--- src/rtl/gpu_layer_pkg.sv ---
// Shared types and defaults for the per-pixel layer walker.
// Holds the walk state encoding and the default layer index shape.
package gpu_layer_pkg;

    localparam int LAYER_W_DEF    = 5;
    localparam int NUM_LAYERS_DEF = 32;

    typedef logic [LAYER_W_DEF-1:0] layer_idx_t;

    typedef enum logic {
        IDLE   = 1'b0,
        ACTIVE = 1'b1
    } walk_state_e;

endpackage

--- src/rtl/layer_next_enc.sv ---
// Set-bit search over a layer mask: the next set index strictly
// above the current one, whether it exists, and the lowest set index.
module layer_next_enc
    import gpu_layer_pkg::*;
#(
    parameter int LAYER_W    = LAYER_W_DEF,
    parameter int NUM_LAYERS = NUM_LAYERS_DEF
) (
    input  logic [NUM_LAYERS-1:0] mask_i,
    input  logic [LAYER_W-1:0]    cur_i,
    output logic [LAYER_W-1:0]    next_o,
    output logic                  found_o,
    output logic [LAYER_W-1:0]    low_o
);

    // Scan high to low so the last hit seen is the lowest qualifying bit.
    always_comb begin
        next_o  = '0;
        found_o = 1'b0;
        low_o   = '0;
        for (int i = NUM_LAYERS - 1; i >= 0; i--) begin
            if (mask_i[i]) begin
                low_o = LAYER_W'(i);
                if (LAYER_W'(i) > cur_i) begin
                    next_o  = LAYER_W'(i);
                    found_o = 1'b1;
                end
            end
        end
    end

endmodule

--- src/rtl/layer_walker.sv ---
// Walks one pixel through its enabled layers in ascending order,
// presenting one index at a time with a start/busy/done handshake.
module layer_walker
    import gpu_layer_pkg::*;
#(
    parameter int LAYER_W       = LAYER_W_DEF,
    parameter int NUM_LAYERS    = NUM_LAYERS_DEF,
    parameter bit SKIP_DISABLED = 1'b1
) (
    input  logic                  clk,
    input  logic                  reset,
    input  logic                  start,
    input  logic [NUM_LAYERS-1:0] layer_en,
    input  logic                  layer_inc,
    output logic [LAYER_W-1:0]    layer,
    output logic                  layer_valid,
    output logic                  last,
    output logic                  done,
    output logic                  busy,
    output logic                  start_err
);

    walk_state_e           state_q;
    logic [NUM_LAYERS-1:0] mask_q;
    logic [LAYER_W-1:0]    layer_q;
    logic                  valid_q;
    logic                  busy_q;
    logic                  done_q;
    logic                  err_q;

    logic [NUM_LAYERS-1:0] start_mask_d;
    logic [NUM_LAYERS-1:0] enc_mask_d;
    logic [LAYER_W-1:0]    next_d;
    logic [LAYER_W-1:0]    low_d;
    logic                  found_d;

    // Candidate snapshot; while idle the encoder looks at it to find the first layer.
    always_comb begin
        start_mask_d = SKIP_DISABLED ? layer_en : '1;
        enc_mask_d   = (state_q == IDLE) ? start_mask_d : mask_q;
    end

    layer_next_enc #(
        .LAYER_W    (LAYER_W),
        .NUM_LAYERS (NUM_LAYERS)
    ) u_enc (
        .mask_i  (enc_mask_d),
        .cur_i   (layer_q),
        .next_o  (next_d),
        .found_o (found_d),
        .low_o   (low_d)
    );

    // Walk FSM with registered handshake outputs.
    always_ff @(posedge clk) begin
        if (reset) begin
            state_q <= IDLE;
            mask_q  <= '0;
            layer_q <= '0;
            valid_q <= 1'b0;
            busy_q  <= 1'b0;
            done_q  <= 1'b0;
            err_q   <= 1'b0;
        end else begin
            done_q <= 1'b0;
            err_q  <= 1'b0;
            unique case (state_q)
                IDLE: begin
                    if (start) begin
                        mask_q <= start_mask_d;
                        if (start_mask_d == '0) begin
                            done_q <= 1'b1;
                        end else begin
                            state_q <= ACTIVE;
                            layer_q <= low_d;
                            valid_q <= 1'b1;
                            busy_q  <= 1'b1;
                        end
                    end
                end
                ACTIVE: begin
                    if (start) begin
                        err_q <= 1'b1;
                    end
                    if (layer_inc) begin
                        if (found_d) begin
                            layer_q <= next_d;
                        end else begin
                            state_q <= IDLE;
                            layer_q <= '0;
                            valid_q <= 1'b0;
                            busy_q  <= 1'b0;
                            done_q  <= 1'b1;
                        end
                    end
                end
            endcase
        end
    end

    // Final layer of the walk: no enabled layer above the current one.
    always_comb begin
        last = (state_q == ACTIVE) && !found_d;
    end

    assign layer       = layer_q;
    assign layer_valid = valid_q;
    assign busy        = busy_q;
    assign done        = done_q;
    assign start_err   = err_q;

endmodule

--- config.mk ---
export PLATFORM = asap7
export DESIGN_NAME = layer_walker
export DESIGN_NICKNAME = d
export VERILOG_FILES = /design/src/rtl/gpu_layer_pkg.sv /design/src/rtl/layer_next_enc.sv /design/src/rtl/layer_walker.sv
export SDC_FILE = /design/constraint.sdc
export NUM_CORES = 1
export LEC_CHECK = 0
export BUFFER_PORTS_ARGS = -buffer_cell BUFx2_ASAP7_75t_R
export CAP_MARGIN = 20
export CORE_MARGIN = 0.75
export CORE_UTILIZATION = 45
export CORNER = WC
export CTS_CLUSTER_DIAMETER = 10
export DETAILED_ROUTE_END_ITERATION = 10
export GPL_ROUTABILITY_DRIVEN = 0
export PLACE_DENSITY = 0.68
export SYNTH_ARGS = -nofsm -noshare
export SYNTH_HDL_FRONTEND = slang
export SYNTH_HIERARCHICAL = 1
export SYNTH_MINIMUM_KEEP_SIZE = 0
export SYNTH_SLANG_ARGS = --single-unit
--- constraint.sdc ---
# times in ps, capacitances in fF
create_clock -name clk -period 688 [get_ports clk]
set_input_delay 137.6 -clock clk [delete_from_list [all_inputs] [get_ports clk]]
set_output_delay 137.6 -clock clk [all_outputs]
set_load 0.5 [all_outputs]
==> run summary, run 1 <==
• finished with violations — status
• setup timing — violated checks
• 0% — post-synthesis adder-cell area fraction
• 159.1 um^2 — area of the die
• 12.61 um — die outline height
• BUFx4 — CTS Root Cell
• 11.96 um^2 — combined flip-flop and latch cell area
• 0 — DRC violation count after routing
• -20 ps — worst reg-to-reg setup slack
• 637 — non-filler instance count after layout
• 909.9 um — Final HPWL DP
• 1314 uV — IR drop worst, VDD
• 652 — number of filler instances in the final layout
• state_q — Worst setup startpoint
• layer[0] — worst flop-to-flop path endpoint
• 23.06% — Max-slew headroom
• 1.928 um — DR WL/cell
• 0 — final number of hold-violating endpoints
• 46 — boundary pin count
• 40 — standard-cell rows
• 106.7% — fin crit share
• 0 — Final Slew Violations
• 0 — remaining number of nets flagged by the antenna check after routing
• flip-flop — nature of the critical path startpoint
• start — origin of the worst min-delay path
• 83.20 ps — Final Hold Slack
• 33 — number of warnings printed during yosys synthesis
• 546 — Synthesized Nets
• 77 — violation count after the first detailed-routing iteration
• 2 — clock tree buffer depth
• built — clock tree from TritonCTS
• 171.6 uW — total power draw
• 117 um — routed length on M4
• state_q — reg-to-reg critical path startpoint
• 12.61 um — Horiz. Die Dim
• 1984 um — wire length of the first global-routing pass
• 44.17% — ratio of cells with drive above 1 in the final layout
• 55.58 um^2 — post-synthesis instance area
• 4 — Initial DRT Pass Iterations
• flip-flop to output pin — critical path class
• DFFHQNx1 — cell accounting for the most synthesized area
• 119.6 um^2 — floorplan core area
• 7.480 — number of vias per cell
• 52.66% — utilization after layout
• 35 — number of distinct library cell variants in the gate-level netlist after synthesis
• 510 — post-synthesis instance total
• 5 — TritonCTS Buffers
• 46.49% — effective utilization at floorplan
• 4.707 ps — Worst Clk Skew
• 597 ps — arrival time worst endpoint
• 1228 um — Total Wirelength
• -46.31 ps — crit path setup slack, layout
• 41 — synthesis-stage register bit count
• primary input to flip-flop — HP Class
• 45 — count of buffers from port buffering
• 83 ps — Clock Latency Late Sink
• 0.7303 uW — static power due to leakage
• yes — unrepaired setup endpoints after global routing
• 2726 nW/um^2 — P per Cell Area
• output pin — kind of capture point of the worst setup path
• 21.51% — post-synth top area share
• 0.1090 um^2 — per-instance average area after synthesis
• simple AND/OR/NAND/NOR gates — main combinational cell family by area after synthesis
• 9.271% — total global-route track usage
• 0 — max-cap check violation count
• 21.51% — sequential-to-total area share from yosys stat
• DFFHQNx1, NAND2x1, OA211x2 — Synth area leaders
• 0% — share of the synthesized netlist area taken by xor and xnor gates
• 2 — Clock H-tree levels
• 9.099 ps — Setup Slack @ Placement
• 37.21 um^2 — area of the multi-input gates
• 38 — largest net degree at the start of global routing
• 36 ps — clock edge transition at the registers on the reported setup and hold paths
• 2 — number of setup violations in the final report
• 734.3 ps — Min Clock Period, post-route
• 1.362 GHz — f_max
• 17 — reg2reg path depth
• 599 um — M3 wire len
• 41 — number of clock sinks seen by CTS
• 0 — overflow left after global routing
• 33.58% — share of synthesized cell area in and, or, nand and nor gates
• 32.61% — share of the synthesized area in compound gates (AO/OA/AOI/OAI)
• 4,357 — via count of the first global-routing pass
• 593 — number of nets in the finished design
• 13.27% — synth-to-layout area growth
• last — CP Capture Point
• 478 um — sum of routed wire segments on M2
• 5 — top fanout value on the critical path
• 550 ps — required time worst endpoint
• 0 — ant diodes
• 246.2 ps — transition time at the pin with the least slew margin
• 604 — number of instances in the placed design
• 4,765 — total number of vias
## routing by layer
layer	share of wire, %	track usage (%)	vias to the layer above
M7	0	0	-
M4	9.5	1.850	43
M1	-	-	1849
M3	49	18.51	300
M2	39	22.33	2573
M5	2.6	2.321	0
M6	0	0	0
## cells in the final DEF, fill, tap and decap left out, types with 2 or more instances in the layout
cell type / synthesis / layout
OR3x1: 18 / 18
BUFx3: 1 / 4
NOR2x1: 28 / 28
OR4x1: 11 / 11
OAI21x1: 8 / 8
INVx1: 42 / 36
AOI211x1: 5 / 5
BUFx4: 0 / 5
BUFx12f: 1 / 4
OA21x2: 45 / 45
AND2x4: 0 / 2
BUFx2: 57 / 88
INVx2: 2 / 7
AOI21x1: 7 / 7
NAND3x1: 2 / 2
OR5x1: 4 / 4
BUFx6f: 1 / 5
AO22x1: 5 / 5
AO211x2: 4 / 4
DFFHQNx1: 41 / 41
OR2x2: 9 / 9
AO32x1: 6 / 6
BUFx4f: 2 / 3
NOR2x2: 2 / 2
AND4x1: 9 / 9
NAND2x2: 2 / 7
AO21x1: 31 / 31
AND2x2: 15 / 13
OA211x2: 43 / 43
NAND2x1: 84 / 79
AND3x1: 19 / 18
## cell usage after synthesis
library cell and instances:
NAND2x1 84, BUFx2 57, OA21x2 45, OA211x2 43
INVx1 42, DFFHQNx1 41, AO21x1 31, NOR2x1 28
AND3x1 19, OR3x1 18, AND2x2 15, OR4x1 11
AND4x1 9, OR2x2 9, OAI21x1 8, AOI21x1 7
AO32x1 6, AO22x1 5, AOI211x1 5, AO211x2 4
OR5x1 4, BUFx4f 2, INVx2 2, NAND2x2 2
NAND3x1 2, NOR2x2 2, AND5x1 1, AO221x1 1
AO221x2 1, AO33x2 1, AOI221x1 1, BUFx12f 1
BUFx3 1, BUFx6f 1, OA221x2 1
## registers in the layout, summed over array words and instances, names as in the netlist
| signal | flops |
|---|---|
| layer | 5 |
| mask_q | 32 |
| busy | 1 |
| done | 1 |
| start_err | 1 |
| state_q | 1 |
## layout make-up
| class | count | share of cell area [%] |
|---|---|---|
| repair buffers | 102 | 13.83 |
| flip-flops and latches | 41 | 18.99 |
| clock buffers | 7 | 1.112 |
| multi-input cells | 363 | 59.10 |
| inverters | 44 | 3.265 |
| well taps | 80 | 3.705 |
## where the power goes
part / leakage (uW) / internal [uW] / switching [uW]
clock network: 0.0111 / 13.5 / 18.1
logic: 0.605 / 38.7 / 36.6
registers: 0.114 / 60.6 / 3.45
total: 0.730 / 113 / 58.2
## worst max-delay path, stage by stage (launching register included)
cell and delay (ps):
DFFHQNx1 96, INVx3 41, BUFx12f 38, NAND2x2 12, OA21x2 29, OA211x2 60
NOR2x1 21, AND3x1 46, AND3x1 47, NAND2x1 17, OR3x1 51, NOR2x1 24
BUFx3 29
## stage by stage
| stage | setup TNS (ps) | area [um^2] |
|---|---|---|
| 3_5_place_dp | 0 | 58.98 |
| 2_1_floorplan | 0 | 55.81 |
| 4_1_cts | -55.00 | 62.74 |
| 6_report | -66.55 | 62.96 |
| 3_3_place_gp | 0 | 58.98 |
| 5_1_grt | -94.32 | 62.96 |
## repair_timing
item,4_1_cts,5_1_grt
endpoints found under the setup margin,1,2
setup buffers,23,1
cloned,2,0
pin swaps,14,4
hold buffers,0,0
resized for setup,29,3
## cells by family (layout without fill, tap and decap cells)
| group | count (synthesis) | count (layout) |
|---|---|---|
| DFF | 41 | 41 |
| AOI/OAI and AO/OA | 159 | 159 |
| buffers and inverters | 106 | 153 |
| and+or+nand+nor | 204 | 204 |
## worst min path at each step
| stage | slack [ps] | end | cells after the start |
|---|---|---|---|
| after detailed placement | 110 | busy | 2 |
| after floorplan | 106 | busy | 2 |
| after global placement | 107 | busy | 2 |
| final | 83 | start_err | 2 |
| after global routing | 81 | start_err | 2 |
| after CTS | 83 | start_err | 2 |
Note: power is estimated with default switching activity, not from simulation.
==> run 2: changes to the inputs <==
--- a/config.mk
+++ b/config.mk
@@ -8,12 +8,12 @@
 export BUFFER_PORTS_ARGS = -buffer_cell BUFx2_ASAP7_75t_R
 export CAP_MARGIN = 20
 export CORE_MARGIN = 0.75
-export CORE_UTILIZATION = 45
+export CORE_UTILIZATION = 54
 export CORNER = WC
 export CTS_CLUSTER_DIAMETER = 10
 export DETAILED_ROUTE_END_ITERATION = 10
 export GPL_ROUTABILITY_DRIVEN = 0
-export PLACE_DENSITY = 0.68
+export PLACE_DENSITY = 0.79
 export SYNTH_ARGS = -nofsm -noshare
 export SYNTH_HDL_FRONTEND = slang
 export SYNTH_HIERARCHICAL = 1
==> run 2 against run 1 <==
Compared with the run above:
- critical path type unchanged
- flip-flop and latch count unchanged
- fmax decreased by 1.0%
- the run still ends with setup timing unresolved
- combinational power rose by 3.7%
- clock power decreased by 16%
- sequential share of layout area fell by 0.12 points
- die area down 15%
- final cell count up 0.47%
- global-route usage up 1.8 points
- worst hold slack got worse by 8.2 ps
- utilization grew 10 points
- critical path depth did not move
==> run summary, run 2 (synthesis gave the netlist of run 1 again) <==
• BUFx2 — CTS Root Cell, was BUFx4
• 604 ps — arrival time worst endpoint, was 597 ps
• 74.99 ps — Final Hold Slack, was 83.20 ps
• 906.7 uV — IR drop worst, VDD, was 1314 uV
• 15.6% — part of the power in the clock network, was 18.4%
• flip-flop to output pin — critical path class, unchanged
• 5 — TritonCTS Buffers, unchanged
• mask_q — Largest Register, unchanged
• simple AND/OR/NAND/NOR gates — dominant delay contributor by cell family on the critical path, unchanged
• 28.66% — Max-slew headroom, was 23.06%
• 7.369 — number of vias per cell, was 7.480
• BUFx2 — commonest non-fill, non-tap cell in the layout, unchanged
• 11.65 um — die outline height, was 12.61 um
• flip-flop — nature of the critical path startpoint, unchanged
• 6 — number of setup violations in the final report, was 2
• 0 — overflow left after global routing, unchanged
• state_q — reg-to-reg critical path startpoint, unchanged
• output pin — kind of capture point of the worst setup path, unchanged
• 32 — flip-flop count of the largest register, all copies and words added, unchanged
• setup timing — violated checks, unchanged
• 107.9% — fin crit share, was 106.7%
• 135.6 um^2 — area of the die, was 159.1 um^2
• 4,716 — total number of vias, was 4,765
• 4 — Initial DRT Pass Iterations, unchanged
• 45.05% — ratio of cells with drive above 1 in the final layout, was 44.17%
• 87 — violation count after the first detailed-routing iteration, was 77
• 5 — CP bufs+invs, was 3
• 130 um — routed length on M4, was 117 um
• 0 — ant diodes, unchanged
• 11.05% — total global-route track usage, was 9.271%
• 0 — DRC violation count after routing, unchanged
• 55.09% — effective utilization at floorplan, was 46.49%
• 0 — Final Slew Violations, unchanged
• 1.881 um — DR WL/cell, was 1.928 um
• 11.65 um — Horiz. Die Dim, was 12.61 um
• 59 ps — clock edge transition at the registers on the reported setup and hold paths, was 36 ps
• 424 um — sum of routed wire segments on M2, was 478 um
• 46.5% — combinational power share, was 44.2%
• 228.3 ps — transition time at the pin with the least slew margin, was 246.2 ps
• 2669 nW/um^2 — P per Cell Area, was 2726 nW/um^2
• 0 — final number of hold-violating endpoints, unchanged
• 8.569 ps — Worst Clk Skew, was 4.707 ps
• BUFx2, NAND2x1, OA21x2 — leading cell types in the layout, fill and taps excluded, unchanged
• 619 um — M3 wire len, was 599 um
• 878.7 um — Final HPWL DP, was 909.9 um
• 14.01% — synth-to-layout area growth, was 13.27%
• 62.81% — utilization after layout, was 52.66%
• 550 ps — required time worst endpoint, about the same
• start — origin of the worst min-delay path, unchanged
• DFFHQNx1 — library cell contributing the largest single delay on the critical path, unchanged
• built — clock tree from TritonCTS, unchanged
• state_q — Worst setup startpoint, unchanged
• 9 — top fanout value on the critical path, was 5
• 1.348 GHz — f_max, was 1.362 GHz
• 169.1 uW — total power draw, was 171.6 uW
• 0 — max-cap check violation count, unchanged
• 2 — Clock H-tree levels, unchanged
• 0.7385 uW — static power due to leakage, was 0.7303 uW
• 110.0 uW — internal power, was 112.7 uW
• 45 — count of buffers from port buffering, unchanged
• 34.55% — net switching fraction of the power, was 33.88%
• 102 ps — stage delay of the slowest cell on the critical path, was 96 ps
• 100.9 um^2 — floorplan core area, was 119.6 um^2
• 36 — largest net degree at the start of global routing, was 38
• -54.05 ps — crit path setup slack, layout, was -46.31 ps
• 37.9% — share of total power in sequential cells, was 37.4%
• 4,425 — via count of the first global-routing pass, was 4,357
• 2 — clock tree buffer depth, unchanged
• 37 — standard-cell rows, was 40
• 742.0 ps — Min Clock Period, post-route, was 734.3 ps
• INVx3, BUFx12f, BUFx6f, OA21x2, OA211x2, INVx1, AND2x2, AND3x2, NAND2x1, OR3x1, NOR2x1, BUFx3 — Cell Chain, Critical Path, was INVx3, BUFx12f, NAND2x2, OA21x2, OA211x2, NOR2x1, AND3x1, AND3x1, NAND2x1, OR3x1, NOR2x1, BUFx3
• 0 — remaining number of nets flagged by the antenna check after routing, unchanged
• 58.44 uW — NetSw, was 58.15 uW
• 46 — boundary pin count, unchanged
• finished with violations — status, unchanged
• 1972 um — wire length of the first global-routing pass, was 1984 um
• 41 — number of clock sinks seen by CTS, unchanged
• 1204 um — Total Wirelength, was 1228 um
• primary input to flip-flop — HP Class, unchanged
• 83 ps — Clock Latency Late Sink, about the same
• yes — unrepaired setup endpoints after global routing, unchanged
• 602 — number of nets in the finished design, was 593
-- run 2: cell type report --
cell class                 instances  area, um^2
clock buffer                       7      0.5540
multi-input combinational        363       37.12
fill                             532       37.51
timing repair buffer             111       9.521
sequential                        41       11.96
tap                               74       2.158
inverter                          44       2.056
-- run 2: what timing repair did --
action / CTS / global route
setup buffers: 34 / 6
gates resized for setup: 25 / 6
hold buffers: 0 / 0
endpoints found under the setup margin: 1 / 6
pin swaps: 23 / 7
gates cloned: 2 / 0
-- run 2: power groups by stage --
stage	registers, uW	clock network (uW)	logic (uW)
2_1_floorplan	65.8	0	62.0
3_3_place_gp	66.2	0	67.2
3_5_place_dp	66.2	0	68.0
4_1_cts	64.0	26.8	76.5
5_1_grt	64.4	28.5	82.1
6_report	64.1	26.5	78.6
-- run 2: path summary, 6_finish.rpt --
| kind | endpoint | slack (ps) | depth (start not counted) |
|---|---|---|---|
| min | start_err | 75 | 2 |
| min reg2reg | busy | 108 | 2 |
| max reg2reg | layer[0] | -47 | 17 |
| max | last | -54 | 12 |
-- run 2: layer usage --
metal	vias up	part of all wire, %	global-route usage (%)
M7	-	0	0
M1	1867	-	-
M4	47	11	2.396
M3	345	51	23.80
M5	0	2.4	2.301
M2	2457	35	24.78
M6	0	0	0
-- run 2: per-stage QoR --
stage	TNS [ps]	cell area [um^2]	std cells	setup slack, ps
2_1_floorplan	0	55.81	510	0.5648
4_1_cts	-81.84	62.72	634	-45.90
6_report	-126.7	63.36	640	-54.05
3_3_place_gp	0	58.26	591	7.584
3_5_place_dp	0	58.26	591	4.108
5_1_grt	-236.0	63.36	640	-79.15
